File: src/rtl/hazard_sched_if.sv
// Hazard scheduler bus: D/E/M stage hazard information in, stall and
// multiply/divide status out. The pipeline control side is the master,
// the scheduler is the slave.
interface hazard_sched_if;
  logic [4:0] D_rs_addr;
  logic [4:0] D_rt_addr;
  logic [1:0] D_Tuse_rs;
  logic [1:0] D_Tuse_rt;
  logic       D_is_md;
  logic [4:0] E_A3;
  logic [1:0] E_Tnew;
  logic [4:0] M_A3;
  logic [1:0] M_Tnew;
  logic       E_md_start;
  logic       E_md_op;
  logic       Stall;
  logic       E_RegE_Clr;
  logic       md_busy;
  logic       md_done;
  logic [3:0] md_cnt;
  logic       md_overlap_err;

  modport master (
    output D_rs_addr, D_rt_addr, D_Tuse_rs, D_Tuse_rt, D_is_md,
    output E_A3, E_Tnew, M_A3, M_Tnew, E_md_start, E_md_op,
    input  Stall, E_RegE_Clr, md_busy, md_done, md_cnt, md_overlap_err
  );

  modport slave (
    input  D_rs_addr, D_rt_addr, D_Tuse_rs, D_Tuse_rt, D_is_md,
    input  E_A3, E_Tnew, M_A3, M_Tnew, E_md_start, E_md_op,
    output Stall, E_RegE_Clr, md_busy, md_done, md_cnt, md_overlap_err
  );
endinterface

File: src/rtl/hazard_sched.sv
// Central stall/flush scheduler for the 5-stage pipeline. Resolves
// register-read hazards with Tuse/Tnew against E and M, and sequences the
// multi-cycle multiply/divide unit, holding D-stage md instructions back
// until the unit is free.
module hazard_sched #(
  parameter int MULT_CYCLES = 5,
  parameter int DIV_CYCLES  = 10
) (
  input logic          Clk,
  input logic          Reset,
  hazard_sched_if.slave hs
);

  // The busy counter is 4 bits wide, so both latencies must fit in 1..15.
  generate
    if (MULT_CYCLES < 1 || MULT_CYCLES > 15) begin : g_bad_mult_cycles
      $error("hazard_sched: MULT_CYCLES must be in the range 1..15");
    end
    if (DIV_CYCLES < 1 || DIV_CYCLES > 15) begin : g_bad_div_cycles
      $error("hazard_sched: DIV_CYCLES must be in the range 1..15");
    end
  endgenerate

  localparam logic [3:0] MULT_LOAD = 4'(MULT_CYCLES);
  localparam logic [3:0] DIV_LOAD  = 4'(DIV_CYCLES);

  typedef enum logic {
    MD_IDLE = 1'b0,
    MD_BUSY = 1'b1
  } md_state_t;

  md_state_t  md_state_q, md_state_d;
  logic [3:0] md_cnt_q, md_cnt_d;
  logic       md_done_q, md_done_d;
  logic       md_err_q, md_err_d;

  logic       stall_rs;
  logic       stall_rt;
  logic       md_stall;
  logic       stall_any;

  // Multiply/divide sequencer registers; reset wins over any count in flight.
  always_ff @(posedge Clk) begin
    if (Reset) begin
      md_state_q <= MD_IDLE;
      md_cnt_q   <= 4'd0;
      md_done_q  <= 1'b0;
      md_err_q   <= 1'b0;
    end else begin
      md_state_q <= md_state_d;
      md_cnt_q   <= md_cnt_d;
      md_done_q  <= md_done_d;
      md_err_q   <= md_err_d;
    end
  end

  // Sequencer next state: load on start, count down while busy, pulse done on the last count.
  always_comb begin
    md_state_d = md_state_q;
    md_cnt_d   = md_cnt_q;
    md_done_d  = 1'b0;
    md_err_d   = md_err_q;
    case (md_state_q)
      MD_IDLE: begin
        if (hs.E_md_start) begin
          md_state_d = MD_BUSY;
          md_cnt_d   = hs.E_md_op ? DIV_LOAD : MULT_LOAD;
        end
      end
      MD_BUSY: begin
        if (hs.E_md_start) begin
          md_err_d = 1'b1;
        end
        if (md_cnt_q > 4'd1) begin
          md_cnt_d = md_cnt_q - 4'd1;
        end else begin
          md_cnt_d   = 4'd0;
          md_state_d = MD_IDLE;
          md_done_d  = 1'b1;
        end
      end
      default: begin
        md_state_d = MD_IDLE;
        md_cnt_d   = 4'd0;
      end
    endcase
  end

  // Stall decision: a source register still being produced too late for its use, or an md op that cannot enter the unit yet.
  always_comb begin
    stall_rs = (hs.D_rs_addr != 5'd0) &&
               (((hs.D_rs_addr == hs.E_A3) && (hs.E_Tnew > hs.D_Tuse_rs)) ||
                ((hs.D_rs_addr == hs.M_A3) && (hs.M_Tnew > hs.D_Tuse_rs)));
    stall_rt = (hs.D_rt_addr != 5'd0) &&
               (((hs.D_rt_addr == hs.E_A3) && (hs.E_Tnew > hs.D_Tuse_rt)) ||
                ((hs.D_rt_addr == hs.M_A3) && (hs.M_Tnew > hs.D_Tuse_rt)));
    md_stall  = hs.D_is_md && ((md_state_q == MD_BUSY) || hs.E_md_start);
    stall_any = !Reset && (stall_rs || stall_rt || md_stall);
  end

  assign hs.Stall          = stall_any;
  assign hs.E_RegE_Clr     = stall_any;
  assign hs.md_busy        = (md_state_q == MD_BUSY);
  assign hs.md_done        = md_done_q;
  assign hs.md_cnt         = md_cnt_q;
  assign hs.md_overlap_err = md_err_q;

endmodule

File: src/flat_wrapper.sv
// flat-port wrapper written by rule: the top's interface ports become plain ports
module hazard_sched_flat 
#(
  parameter int MULT_CYCLES = 5,
  parameter int DIV_CYCLES  = 10
)
  (Clk, Reset, hs_D_rs_addr, hs_D_rt_addr, hs_D_Tuse_rs, hs_D_Tuse_rt, hs_D_is_md, hs_E_A3, hs_E_Tnew, hs_M_A3, hs_M_Tnew, hs_E_md_start, hs_E_md_op, hs_Stall, hs_E_RegE_Clr, hs_md_busy, hs_md_done, hs_md_cnt, hs_md_overlap_err);
  hazard_sched_if hs_i ();
  input logic Clk;
  input logic Reset;
  input wire logic [$bits(hs_i.D_rs_addr)-1:0] hs_D_rs_addr;
  input wire logic [$bits(hs_i.D_rt_addr)-1:0] hs_D_rt_addr;
  input wire logic [$bits(hs_i.D_Tuse_rs)-1:0] hs_D_Tuse_rs;
  input wire logic [$bits(hs_i.D_Tuse_rt)-1:0] hs_D_Tuse_rt;
  input wire logic [$bits(hs_i.D_is_md)-1:0] hs_D_is_md;
  input wire logic [$bits(hs_i.E_A3)-1:0] hs_E_A3;
  input wire logic [$bits(hs_i.E_Tnew)-1:0] hs_E_Tnew;
  input wire logic [$bits(hs_i.M_A3)-1:0] hs_M_A3;
  input wire logic [$bits(hs_i.M_Tnew)-1:0] hs_M_Tnew;
  input wire logic [$bits(hs_i.E_md_start)-1:0] hs_E_md_start;
  input wire logic [$bits(hs_i.E_md_op)-1:0] hs_E_md_op;
  output wire logic [$bits(hs_i.Stall)-1:0] hs_Stall;
  output wire logic [$bits(hs_i.E_RegE_Clr)-1:0] hs_E_RegE_Clr;
  output wire logic [$bits(hs_i.md_busy)-1:0] hs_md_busy;
  output wire logic [$bits(hs_i.md_done)-1:0] hs_md_done;
  output wire logic [$bits(hs_i.md_cnt)-1:0] hs_md_cnt;
  output wire logic [$bits(hs_i.md_overlap_err)-1:0] hs_md_overlap_err;
  assign hs_i.D_rs_addr = hs_D_rs_addr;
  assign hs_i.D_rt_addr = hs_D_rt_addr;
  assign hs_i.D_Tuse_rs = hs_D_Tuse_rs;
  assign hs_i.D_Tuse_rt = hs_D_Tuse_rt;
  assign hs_i.D_is_md = hs_D_is_md;
  assign hs_i.E_A3 = hs_E_A3;
  assign hs_i.E_Tnew = hs_E_Tnew;
  assign hs_i.M_A3 = hs_M_A3;
  assign hs_i.M_Tnew = hs_M_Tnew;
  assign hs_i.E_md_start = hs_E_md_start;
  assign hs_i.E_md_op = hs_E_md_op;
  assign hs_Stall = hs_i.Stall;
  assign hs_E_RegE_Clr = hs_i.E_RegE_Clr;
  assign hs_md_busy = hs_i.md_busy;
  assign hs_md_done = hs_i.md_done;
  assign hs_md_cnt = hs_i.md_cnt;
  assign hs_md_overlap_err = hs_i.md_overlap_err;
  hazard_sched #(.MULT_CYCLES(MULT_CYCLES), .DIV_CYCLES(DIV_CYCLES)) u_core (.Clk(Clk), .Reset(Reset), .hs(hs_i));
endmodule
File: config.mk
export PLATFORM = asap7
export DESIGN_NAME = hazard_sched_flat
export DESIGN_NICKNAME = d
export VERILOG_FILES = /design/src/rtl/hazard_sched_if.sv /design/src/rtl/hazard_sched.sv /design/src/flat_wrapper.sv
export SDC_FILE = /design/constraint.sdc
export NUM_CORES = 1
export LEC_CHECK = 0
export ABC_AREA = 1
export BUFFER_PORTS_ARGS = -buffer_cell BUFx2_ASAP7_75t_R
export CAP_MARGIN = 20
export CORE_MARGIN = 1
export CORE_UTILIZATION = 30
export CORNER = WC
export CTS_BUF_LIST = BUFx2_ASAP7_75t_R
export DETAILED_ROUTE_END_ITERATION = 16
export GPL_TIMING_DRIVEN = 0
export PLACE_DENSITY_LB_ADDON = 0.1
export SYNTH_ARGS = -nofsm -noshare
export SYNTH_HDL_FRONTEND = slang
export SYNTH_SLANG_ARGS = --single-unit
File: constraint.sdc
# times in ps, capacitances in fF
create_clock -name Clk -period 290 [get_ports Clk]
set_input_delay 29 -clock Clk [delete_from_list [all_inputs] [get_ports Clk]]
set_output_delay 29 -clock Clk [all_outputs]
set_load 1 [all_outputs]
==> results of run 1 <==
-- where the power goes --
group | switching (W) | leakage, nW | internal (W)
Combinational | 0.0000189 | 156 | 0.0000234
Clock | 0.00000826 | 3.77 | 0.0000108
Sequential | 0.00000214 | 19.4 | 0.0000252
Total | 0.0000293 | 179 | 0.0000594
-- cell type report --
cell class / count / area (µm²)
Buffer: 3 / 0.233
Clock buffer: 4 / 0.292
Fill cell: 232 / 22.6
Inverter: 18 / 0.846
Multi-Input combinational cell: 78 / 9.45
Sequential cell: 7 / 2.04
Tap cell: 46 / 1.34
Timing Repair Buffer: 42 / 3.13
-- routing by layer --
metal | vias up | track usage, %
M7 | - | 0
M6 | 0 | 0
M5 | 0 | 2.96
M4 | 26 | 2.58
M3 | 55 | 9.22
M2 | 516 | 10.5
M1 | 432 | -
-- layout by cell type (no fill, tap or decap), types with 4 or more instances in the layout --
cell type,instances
NAND2x1,12
BUFx2,47
DFFHQNx1,7
INVx1,14
INVx2,4
XOR2x2,10
NOR2x1,11
XNOR2x2,6
AND2x2,4
-- cell usage after synthesis --
library cell,instances
AND3x1,3
AOI211x1,1
NAND3x1,2
DFFHQNx1,7
OR2x2,1
NOR2x1,11
NAND2x1,12
AO21x1,3
OR5x1,2
AOI221x1,3
AND2x2,4
OAI21x1,2
XOR2x2,10
OR3x1,3
AOI21x1,3
BUFx2,3
OAI22x1,1
AO22x1,1
AOI22x1,2
XNOR2x2,6
NOR3x1,1
XNOR2x1,3
INVx2,4
INVx1,14
OA21x2,2
OA211x2,1
NAND2x2,1
-- state kept, by name, summed over array words and instances, names as in the netlist --
register / cells
u_core.hs.md_cnt: 4
u_core.hs.md_overlap_err: 1
u_core.hs.md_busy: 1
u_core.hs.md_done: 1
-- logic make-up after synthesis --
group,after synthesis,share of synthesized area (%)
buffers and inverters,21,8.48
AO/OA/AOI/OAI,19,20.1
AND/OR/NAND/NOR,40,30.5
XOR/XNOR,19,24.6
flip-flops,7,16.3
-- through the flow --
stage               cells  instance area [µm²]  setup WS [ps]  hold WS, ps
global route          198                 17.3          -43.4         9.62
floorplan             106                 12.6           22.4         57.4
finish                198                 17.3          -31.1         8.02
detailed placement    192                 16.8          -27.5         72.4
global placement      192                 16.8          -25.3         72.2
CTS                   198                 17.3          -35.8         9.22
-- worst max-delay path by stage --
stage / from / depth (start not counted) / endpoint
after floorplan: u_core.hs.md_busy$_SDFF_PP0_ / 5 / hs_Stall
after CTS: u_core.hs.md_busy$_SDFF_PP0_ / 6 / hs_Stall
after global placement: hs_D_rs_addr[0] / 9 / hs_Stall
final: u_core.hs.md_busy$_SDFF_PP0_ / 6 / hs_Stall
after global routing: u_core.hs.md_busy$_SDFF_PP0_ / 6 / hs_Stall
after detailed placement: hs_D_rt_addr[0] / 10 / hs_Stall
-- repair_timing --
action | CTS | global route
gates resized for setup | 3 | 0
pin swaps | 1 | 1
setup endpoints to repair | 2 | 2
setup buffers | 2 | 0
-- worst max-delay path: stages (launching register included) --
cell and delay [ps]:
DFFHQNx1 87, INVx2 18, OA21x2 38, AOI21x1 20, AOI21x1 19, BUFx3 31, BUFx6f 24
==> impl_metrics.py, run 1 <==
metrics = {
    "timing": {
        "clock_skew_ps": 3.25,
        "tightest_slew_ps": 82.9,
        "fin_crit_ps": 321,
        "rsz0062_at_grt": "yes",
        "fin_setup_tns_ps": -40.8,
        "timing.final.crit_share_pct": 111,
        "slew_headroom_pct": 74.1,
        "setup_viol": 2,
        "slew_viol_final": 0,
        "final_hold_viol_count": 0,
        "finalWorstSetupSlack_ps": -31.1,
        "max_freq_mhz": 3110,
    },
    "detailed_routing": {
        "drtIter0Drc": 5,
        "wl_per_cell_um": 1.36,
        "via_per_inst": 5.20,
        "antenna_left": 0,
        "vias": 1029,
        "dr_wl_m3_um": 114,
        "m2Wirelength_um": 109,
        "wl_m4_um": 21,
        "topRoutingLayerUsed": "M5",
        "post-route-drc-count": 0,
        "drt_wl_total_um": 270,
        "dr.pass1.iters": 2,
    },
    "layout": {
        "final_util_pct": 43.4,
        "syn2layout_area_growth_pct": 38.1,
        "drive_gt1_share_pct": 51.3,
        "diodes": 0,
        "nets": 186,
    },
    "synth": {
        "syn_area_um2": 12.6,
        "synth.top_cell.area_share_pct": 16.3,
        "post_synth_num_cell_types": 27,
        "ys_seq_elements": 7,
        "yosys.area.top_type": "DFFHQNx1",
        "synth.top_cells.by_area": "DFFHQNx1 16%, XOR2x2 13%, NAND2x1 8.4%",
        "synthCells": 106,
        "synth_seq_area_share_pct": 16.3,
        "syn-num-nets": 139,
        "synth_area_per_cell_um2": 0.118,
        "synth.yosys.warnings": 1,
    },
    "cts": {
        "numCtsBuffers": 3,
        "cts_sinks": 7,
        "clkTransAtPathRegs_ps": 23,
        "htree_levels": 1,
        "tritoncts": "built",
        "hold_buffers": 0,
        "cts_max_path_buffers": 2,
        "cts-root-buf": "BUFx2",
        "clkLatencyLatePin_ps": 55,
    },
    "pwr": {
        "p_leak_nw": 179,
        "power_density_nw_per_um2": 5130,
        "total_power_w": 0.0000889,
        "ir_drop_v": 0.00203,
    },
    "setup_path": {
        "reg2reg_from": "u_core.hs.md_cnt[1]$_SDFFE_PP0P_",
        "crit_required_ps": 261,
        "critPathKind": "flop to primary output",
        "rrSetupSlack_ps": 16,
        "crit_arrival_ps": 292,
        "r2r_cells": 4,
        "cp-start-kind": "flop",
        "crit_path_max_fanout": 2,
        "cp-end-kind": "primary output",
        "r2r-end": "u_core.hs.md_cnt[3]$_SDFFE_PP0P_",
    },
    "run_status": {
        "violations": "setup timing",
        "status": "finished, violations left",
    },
    "hold_path": {
        "hp-class": "input port to flop",
        "holdPathStages": 2,
        "holdPathEnd": "u_core.hs.md_cnt[1]$_SDFFE_PP0P_",
        "hold_path_startpoint": "Reset",
    },
    "floorplan": {
        "die_w_um": 8.47,
        "start_util_pct": 31.5,
        "dieArea_um2": 71.7,
        "die_h_um": 8.47,
        "core_area_um2": 39.9,
        "rows": 23,
        "io_pins": 42,
    },
    "global_route": {
        "track_usage_pct": 5.11,
        "grt_pass1_wl_um": 447,
        "grt_pass1_vias": 1060,
        "grt_max_degree": 7,
        "overflow": 0,
    },
    "place": {
        "dp_hpwl_um": 248,
        "port_buffers": 40,
        "place.gp.congestion": 0.492,
    },
    "run": {
        "cap_viol_max_count": 0,
    },
}
Power figures use the tool's default switching activity.
==> run 2: changes to the inputs <==
--- a/config.mk
+++ b/config.mk
@@ -15,6 +15,8 @@
 export DETAILED_ROUTE_END_ITERATION = 16
 export GPL_TIMING_DRIVEN = 0
 export PLACE_DENSITY_LB_ADDON = 0.1
+export RECOVER_POWER = 50
+export REMOVE_ABC_BUFFERS = 1
 export SYNTH_ARGS = -nofsm -noshare
 export SYNTH_HDL_FRONTEND = slang
 export SYNTH_SLANG_ARGS = --single-unit
==> run 2 against run 1 <==
Against the previous run: the run still ends with setup timing unresolved; cell count unchanged; setup slack improved by 23 ps; cell area decreased by 0.34%; global-route usage about the same; sequential share of layout area about the same; combinational power about the same; critical path depth decreased by 1; clock skew decreased by 0.32 ps.
==> impl_metrics.py, run 2 (synthesis gave the netlist of run 1 again) <==
metrics = {
    "detailed_routing": {
        "wl_per_cell_um": 1.36,
        "via_per_inst": 5.15,
        "vias": 1019,
        "drtIter0Drc": 8,
        "dr.pass1.iters": 2,
        "post-route-drc-count": 0,
        "drt_wl_total_um": 270,
        "antenna_left": 0,
    },
    "pwr": {
        "total_power_w": 0.0000885,
        "power_density_nw_per_um2": 5120,
        "p_leak_nw": 176,
        "ir_drop_v": 0.00179,
    },
    "setup_path": {
        "r2r_cells": 4,
        "cp-end-kind": "primary output",
        "crit_arrival_ps": 270,
        "cp-start-kind": "flop",
        "crit_required_ps": 261,
        "crit_path_max_fanout": 2,
        "critPathKind": "flop to primary output",
        "rrSetupSlack_ps": 22,
    },
    "global_route": {
        "grt_max_degree": 7,
        "grt_util_m4_pct": 1.98,
        "busiest_layer": "M2",
        "use_m2_pct": 10.6,
        "overflow": 0,
        "track_usage_pct": 5.13,
        "gr-usage-m3_pct": 9.12,
        "grt_pass1_vias": 1096,
        "grt_pass1_wl_um": 449,
    },
    "timing": {
        "rsz0062_at_grt": "yes",
        "tightest_slew_ps": 84.8,
        "fin_setup_tns_ps": -16.8,
        "slew_viol_final": 0,
        "max_freq_mhz": 3350,
        "slew_headroom_pct": 73.5,
        "fin_crit_ps": 299,
        "finalWorstSetupSlack_ps": -8.52,
        "setup_viol": 3,
        "clock_skew_ps": 2.93,
        "final_hold_viol_count": 0,
        "timing.final.crit_share_pct": 103,
    },
    "run_status": {
        "violations": "setup timing",
        "status": "finished, violations left",
    },
    "layout": {
        "nets": 186,
        "syn2layout_area_growth_pct": 37.6,
        "final_common_cell": "BUFx2",
        "finalInstanceArea_um2": 17.3,
        "diodes": 0,
        "final_cell_mix": "47 x BUFx2, 14 x INVx1, 12 x NAND2x1, 11 x NOR2x1, 10 x XOR2x2",
        "drive_gt1_share_pct": 51.3,
        "largest_reg_flops": 4,
    },
    "hold_path": {
        "holdPathStages": 2,
        "hp-class": "input port to flop",
    },
    "place": {
        "placed_cell_area_um2": 16.7,
        "place.gp.congestion": 0.487,
        "port_buffers": 41,
        "dp_hpwl_um": 250,
    },
    "cts": {
        "clkTransAtPathRegs_ps": 23,
        "cts-root-buf": "BUFx2",
        "clkLatencyLatePin_ps": 54,
        "htree_levels": 1,
        "tritoncts": "built",
        "numCtsBuffers": 3,
        "cts_max_path_buffers": 2,
        "cts_sinks": 7,
    },
    "floorplan": {
        "die_w_um": 8.47,
        "core_area_um2": 39.9,
        "start_util_pct": 31.5,
        "io_pins": 42,
        "dieArea_um2": 71.7,
        "rows": 23,
        "die_h_um": 8.47,
    },
    "run": {
        "cap_viol_max_count": 0,
    },
}
-- run 2: power breakdown --
part / switching (W) / total [W] / internal, W
combinational: 0.0000189 / 0.0000422 / 0.0000232
clock: 0.00000812 / 0.0000189 / 0.0000108
sequential: 0.00000211 / 0.0000273 / 0.0000252
-- run 2: final timing paths --
check,from,end
setup reg to reg,u_core.hs.md_cnt[1]$_SDFFE_PP0P_,u_core.hs.md_cnt[0]$_SDFFE_PP0P_
hold / removal,Reset,u_core.hs.md_cnt[1]$_SDFFE_PP0P_
hold reg to reg,u_core.hs.md_cnt[2]$_SDFFE_PP0P_,u_core.hs.md_cnt[2]$_SDFFE_PP0P_
setup / recovery,u_core.hs.md_busy$_SDFF_PP0_,hs_E_RegE_Clr
-- run 2: worst max-delay path: stages (launching register included) --
cell	delay [ps]
DFFHQNx1	86
INVx2	18
OA21x2	39
AOI21x1	20
AOI21x1	20
BUFx3	32
-- run 2: what timing repair did --
| item | in CTS | in global routing |
|---|---|---|
| pin swaps | 0 | 0 |
| endpoints found under the setup margin | 2 | 2 |
| gates resized for setup | 2 | 2 |
| hold buffers | 0 | 0 |
| setup buffers | 2 | 2 |
-- run 2: final cells by class --
cell class                      count  area [µm²]
Sequential cell                     7        2.04
Inverter                           18       0.846
Clock buffer                        4       0.292
Fill cell                         238        22.6
Multi-Input combinational cell     78        9.45
Timing Repair Buffer               45        3.31
Tap cell                           46        1.34
-- run 2: metal layers --
metal / vias up / routed length (µm)
M2: 514 / 103
M5: 0 / 28
M6: 0 / 0
M7: - / 0
M1: 432 / -
M4: 24 / 21
M3: 49 / 116
-- run 2: per-stage QoR --
stage / hold WS (ps) / worst slack (ps) / util, % / std cells
after CTS: 9.47 / -10.7 / 42.9 / 196
after global placement: 71.8 / -2.18 / 41.8 / 190
after floorplan: 25.5 / 45.5 / - / 103
after global routing: 12.0 / -19.2 / 43.3 / 198
final: 9.71 / -8.52 / 43.3 / 198
after detailed placement: 71.8 / -5.66 / 41.8 / 190
==> run 3: changes to the inputs <==
--- a/config.mk
+++ b/config.mk
@@ -8,6 +8,8 @@
 export ABC_AREA = 1
 export BUFFER_PORTS_ARGS = -buffer_cell BUFx2_ASAP7_75t_R
 export CAP_MARGIN = 20
+export CELL_PAD_IN_SITES_DETAIL_PLACEMENT = 1
+export CELL_PAD_IN_SITES_GLOBAL_PLACEMENT = 1
 export CORE_MARGIN = 1
 export CORE_UTILIZATION = 30
 export CORNER = WC
@@ -17,6 +19,7 @@
 export PLACE_DENSITY_LB_ADDON = 0.1
 export RECOVER_POWER = 50
 export REMOVE_ABC_BUFFERS = 1
+export SETUP_SLACK_MARGIN = 30.0
 export SYNTH_ARGS = -nofsm -noshare
 export SYNTH_HDL_FRONTEND = slang
 export SYNTH_SLANG_ARGS = --single-unit
==> run 3 against run 2 <==
Against the previous run: register-to-register slack worse by 6 ps; routed wire length is 8.9% higher; sequential cell count stayed put; cell count is 1.5% higher; largest power group unchanged; combinational power is 5.2% higher; clock skew is 0.44 ps higher; cell area is 1.7% higher; critical endpoint unchanged; hold slack worse by 1.6 ps; setup slack worse by 1.0 ps; highest routed layer unchanged; core utilization is 0.73 points higher; the run still ends with setup timing unresolved.
==> impl_metrics.py, run 3 (synthesis gave the netlist of run 1 again) <==
metrics = {
    "layout": {
        "final_common_cell": "BUFx2",
        "syn2layout_area_growth_pct": 40.0,
        "nets": 189,
        "largest_reg_flops": 4,
        "drive_gt1_share_pct": 52.9,
        "final_cell_mix": "49 x BUFx2, 14 x INVx1, 12 x NAND2x1, 10 x XOR2x2, 10 x NOR2x1",
        "fillers": 300,
        "diodes": 0,
    },
    "pwr": {
        "p_leak_nw": 180,
        "p_comb_share_pct": 49.0,
        "total_power_w": 0.0000906,
        "power.clock.fraction_pct": 21.3,
        "p_int_w": 0.0000601,
        "power_density_nw_per_um2": 5160,
        "switching_share_pct": 33.5,
        "seq_power_share_pct": 29.7,
        "ir_drop_v": 0.00166,
        "p_switching_w": 0.0000303,
    },
    "cts": {
        "cts_max_path_buffers": 2,
        "cts_sinks": 7,
        "tritoncts": "built",
        "cts-root-buf": "BUFx2",
        "clkLatencyLatePin_ps": 55,
        "hold_buffers": 0,
        "htree_levels": 1,
        "clkTransAtPathRegs_ps": 24,
        "numCtsBuffers": 3,
    },
    "setup_path": {
        "crit_required_ps": 261,
        "critPathMaxStageDelay_ps": 88,
        "crit_chain": "INVx2 > OA21x2 > AOI21x1 > AOI21x1 > BUFx3",
        "crit_slowest_cell": "DFFHQNx1",
        "rrSetupSlack_ps": 16,
        "crit_path_max_fanout": 2,
        "crit_arrival_ps": 271,
        "cp-start-kind": "flop",
        "cp-end-kind": "primary output",
        "critPathKind": "flop to primary output",
        "cpMostUsedCell": "AOI21x1",
    },
    "timing": {
        "slew_headroom_pct": 76.0,
        "fin_crit_ps": 300,
        "slew_viol_final": 0,
        "max_freq_mhz": 3340,
        "setup_viol": 2,
        "tightest_slew_ps": 76.8,
        "rsz0062_at_grt": "yes",
        "final_hold_viol_count": 0,
        "finalWorstSetupSlack_ps": -9.52,
        "worst_hold_slack_ps": 8.08,
        "clock_skew_ps": 3.37,
        "timing.final.crit_share_pct": 103,
    },
    "global_route": {
        "overflow": 0,
        "grt_pass1_vias": 1099,
        "track_usage_pct": 5.42,
        "grt_max_degree": 7,
        "grt_pass1_wl_um": 471,
    },
    "detailed_routing": {
        "drtIter0Drc": 10,
        "vias": 1058,
        "dr.pass1.iters": 3,
        "wl_per_cell_um": 1.46,
        "via_per_inst": 5.26,
        "drt_wl_total_um": 294,
        "antenna_left": 0,
        "post-route-drc-count": 0,
    },
    "run_status": {
        "violations": "setup timing",
        "status": "finished, violations left",
    },
    "place": {
        "port_buffers": 41,
        "place.gp.congestion": 0.497,
        "place_worst_setup_slack_ps": -2.78,
        "dp_hpwl_um": 261,
    },
    "run": {
        "cap_viol_max_count": 0,
    },
    "hold_path": {
        "hp-class": "input port to flop",
    },
    "floorplan": {
        "core_area_um2": 39.9,
        "die_w_um": 8.47,
        "dieArea_um2": 71.7,
        "die_h_um": 8.47,
        "start_util_pct": 31.5,
        "rows": 23,
        "io_pins": 42,
    },
}
[run 3: cell types whose count changed in the layout (fill, tap and decap cells not counted), sizes merged]
cell	previous run	this run
BUF	49	52
[run 3: critical path, delay by kind of cell (launching register included)]
kind	cells	cell delay, ps
AO/OA/AOI/OAI	3	78
buffers and inverters	2	50
flip-flops	1	88
[run 3: metal layers]
layer  vias to the layer above  wire, µm  GRT usage (%)
M5                           0        28           3.53
M3                          55       119           9.40
M6                           0         0              0
M4                          27        30           2.70
M1                         435         -              -
M2                         541       117           11.3
M7                           -         0              0
[run 3: path summary, 6_finish.rpt]
path,from,to,cells past startpoint
min,Reset,u_core.hs.md_cnt[1]$_SDFFE_PP0P_,2
min reg2reg,u_core.hs.md_cnt[3]$_SDFFE_PP0P_,u_core.hs.md_done$_SDFF_PP0_,2
max reg2reg,u_core.hs.md_busy$_SDFF_PP0_,u_core.hs.md_cnt[3]$_SDFFE_PP0P_,5
max,u_core.hs.md_busy$_SDFF_PP0_,hs_E_RegE_Clr,5
[run 3: area by class of cell]
type                       instances  area (µm²)  share of cell area [%]
tap                               46        1.34                    7.63
timing repair buffer              48        3.54                    20.2
multi-input combinational         78        9.51                    54.1
clock buffer                       4       0.292                    1.66
inverter                          18       0.846                    4.81
sequential                         7        2.04                    11.6
[run 3: timing repair]
action	CTS	global route
gates resized for setup	2	1
setup buffers	3	4
endpoints found under the hold margin	0	0
setup endpoints to repair	6	7
[run 3: per-stage QoR]
| stage | setup TNS, ps | cell area [µm²] | util [%] | std cells |
|---|---|---|---|---|
| after floorplan | 0 | 12.3 | - | 103 |
| after global placement | -14.1 | 16.7 | 41.8 | 190 |
| after detailed placement | -5.56 | 16.7 | 41.8 | 190 |
| after CTS | -23.6 | 17.2 | 43.1 | 197 |
| after global routing | -43.4 | 17.6 | 44.0 | 201 |
| final | -19.0 | 17.6 | 44.0 | 201 |
[run 3: power groups by stage]
stage                     registers, W   logic, W  clock network, W
after floorplan              0.0000279  0.0000271                 0
after global placement       0.0000283  0.0000410                 0
after detailed placement     0.0000283  0.0000412                 0
after CTS                    0.0000272  0.0000428         0.0000197
after global routing         0.0000272  0.0000468         0.0000203
final                        0.0000269  0.0000444         0.0000193
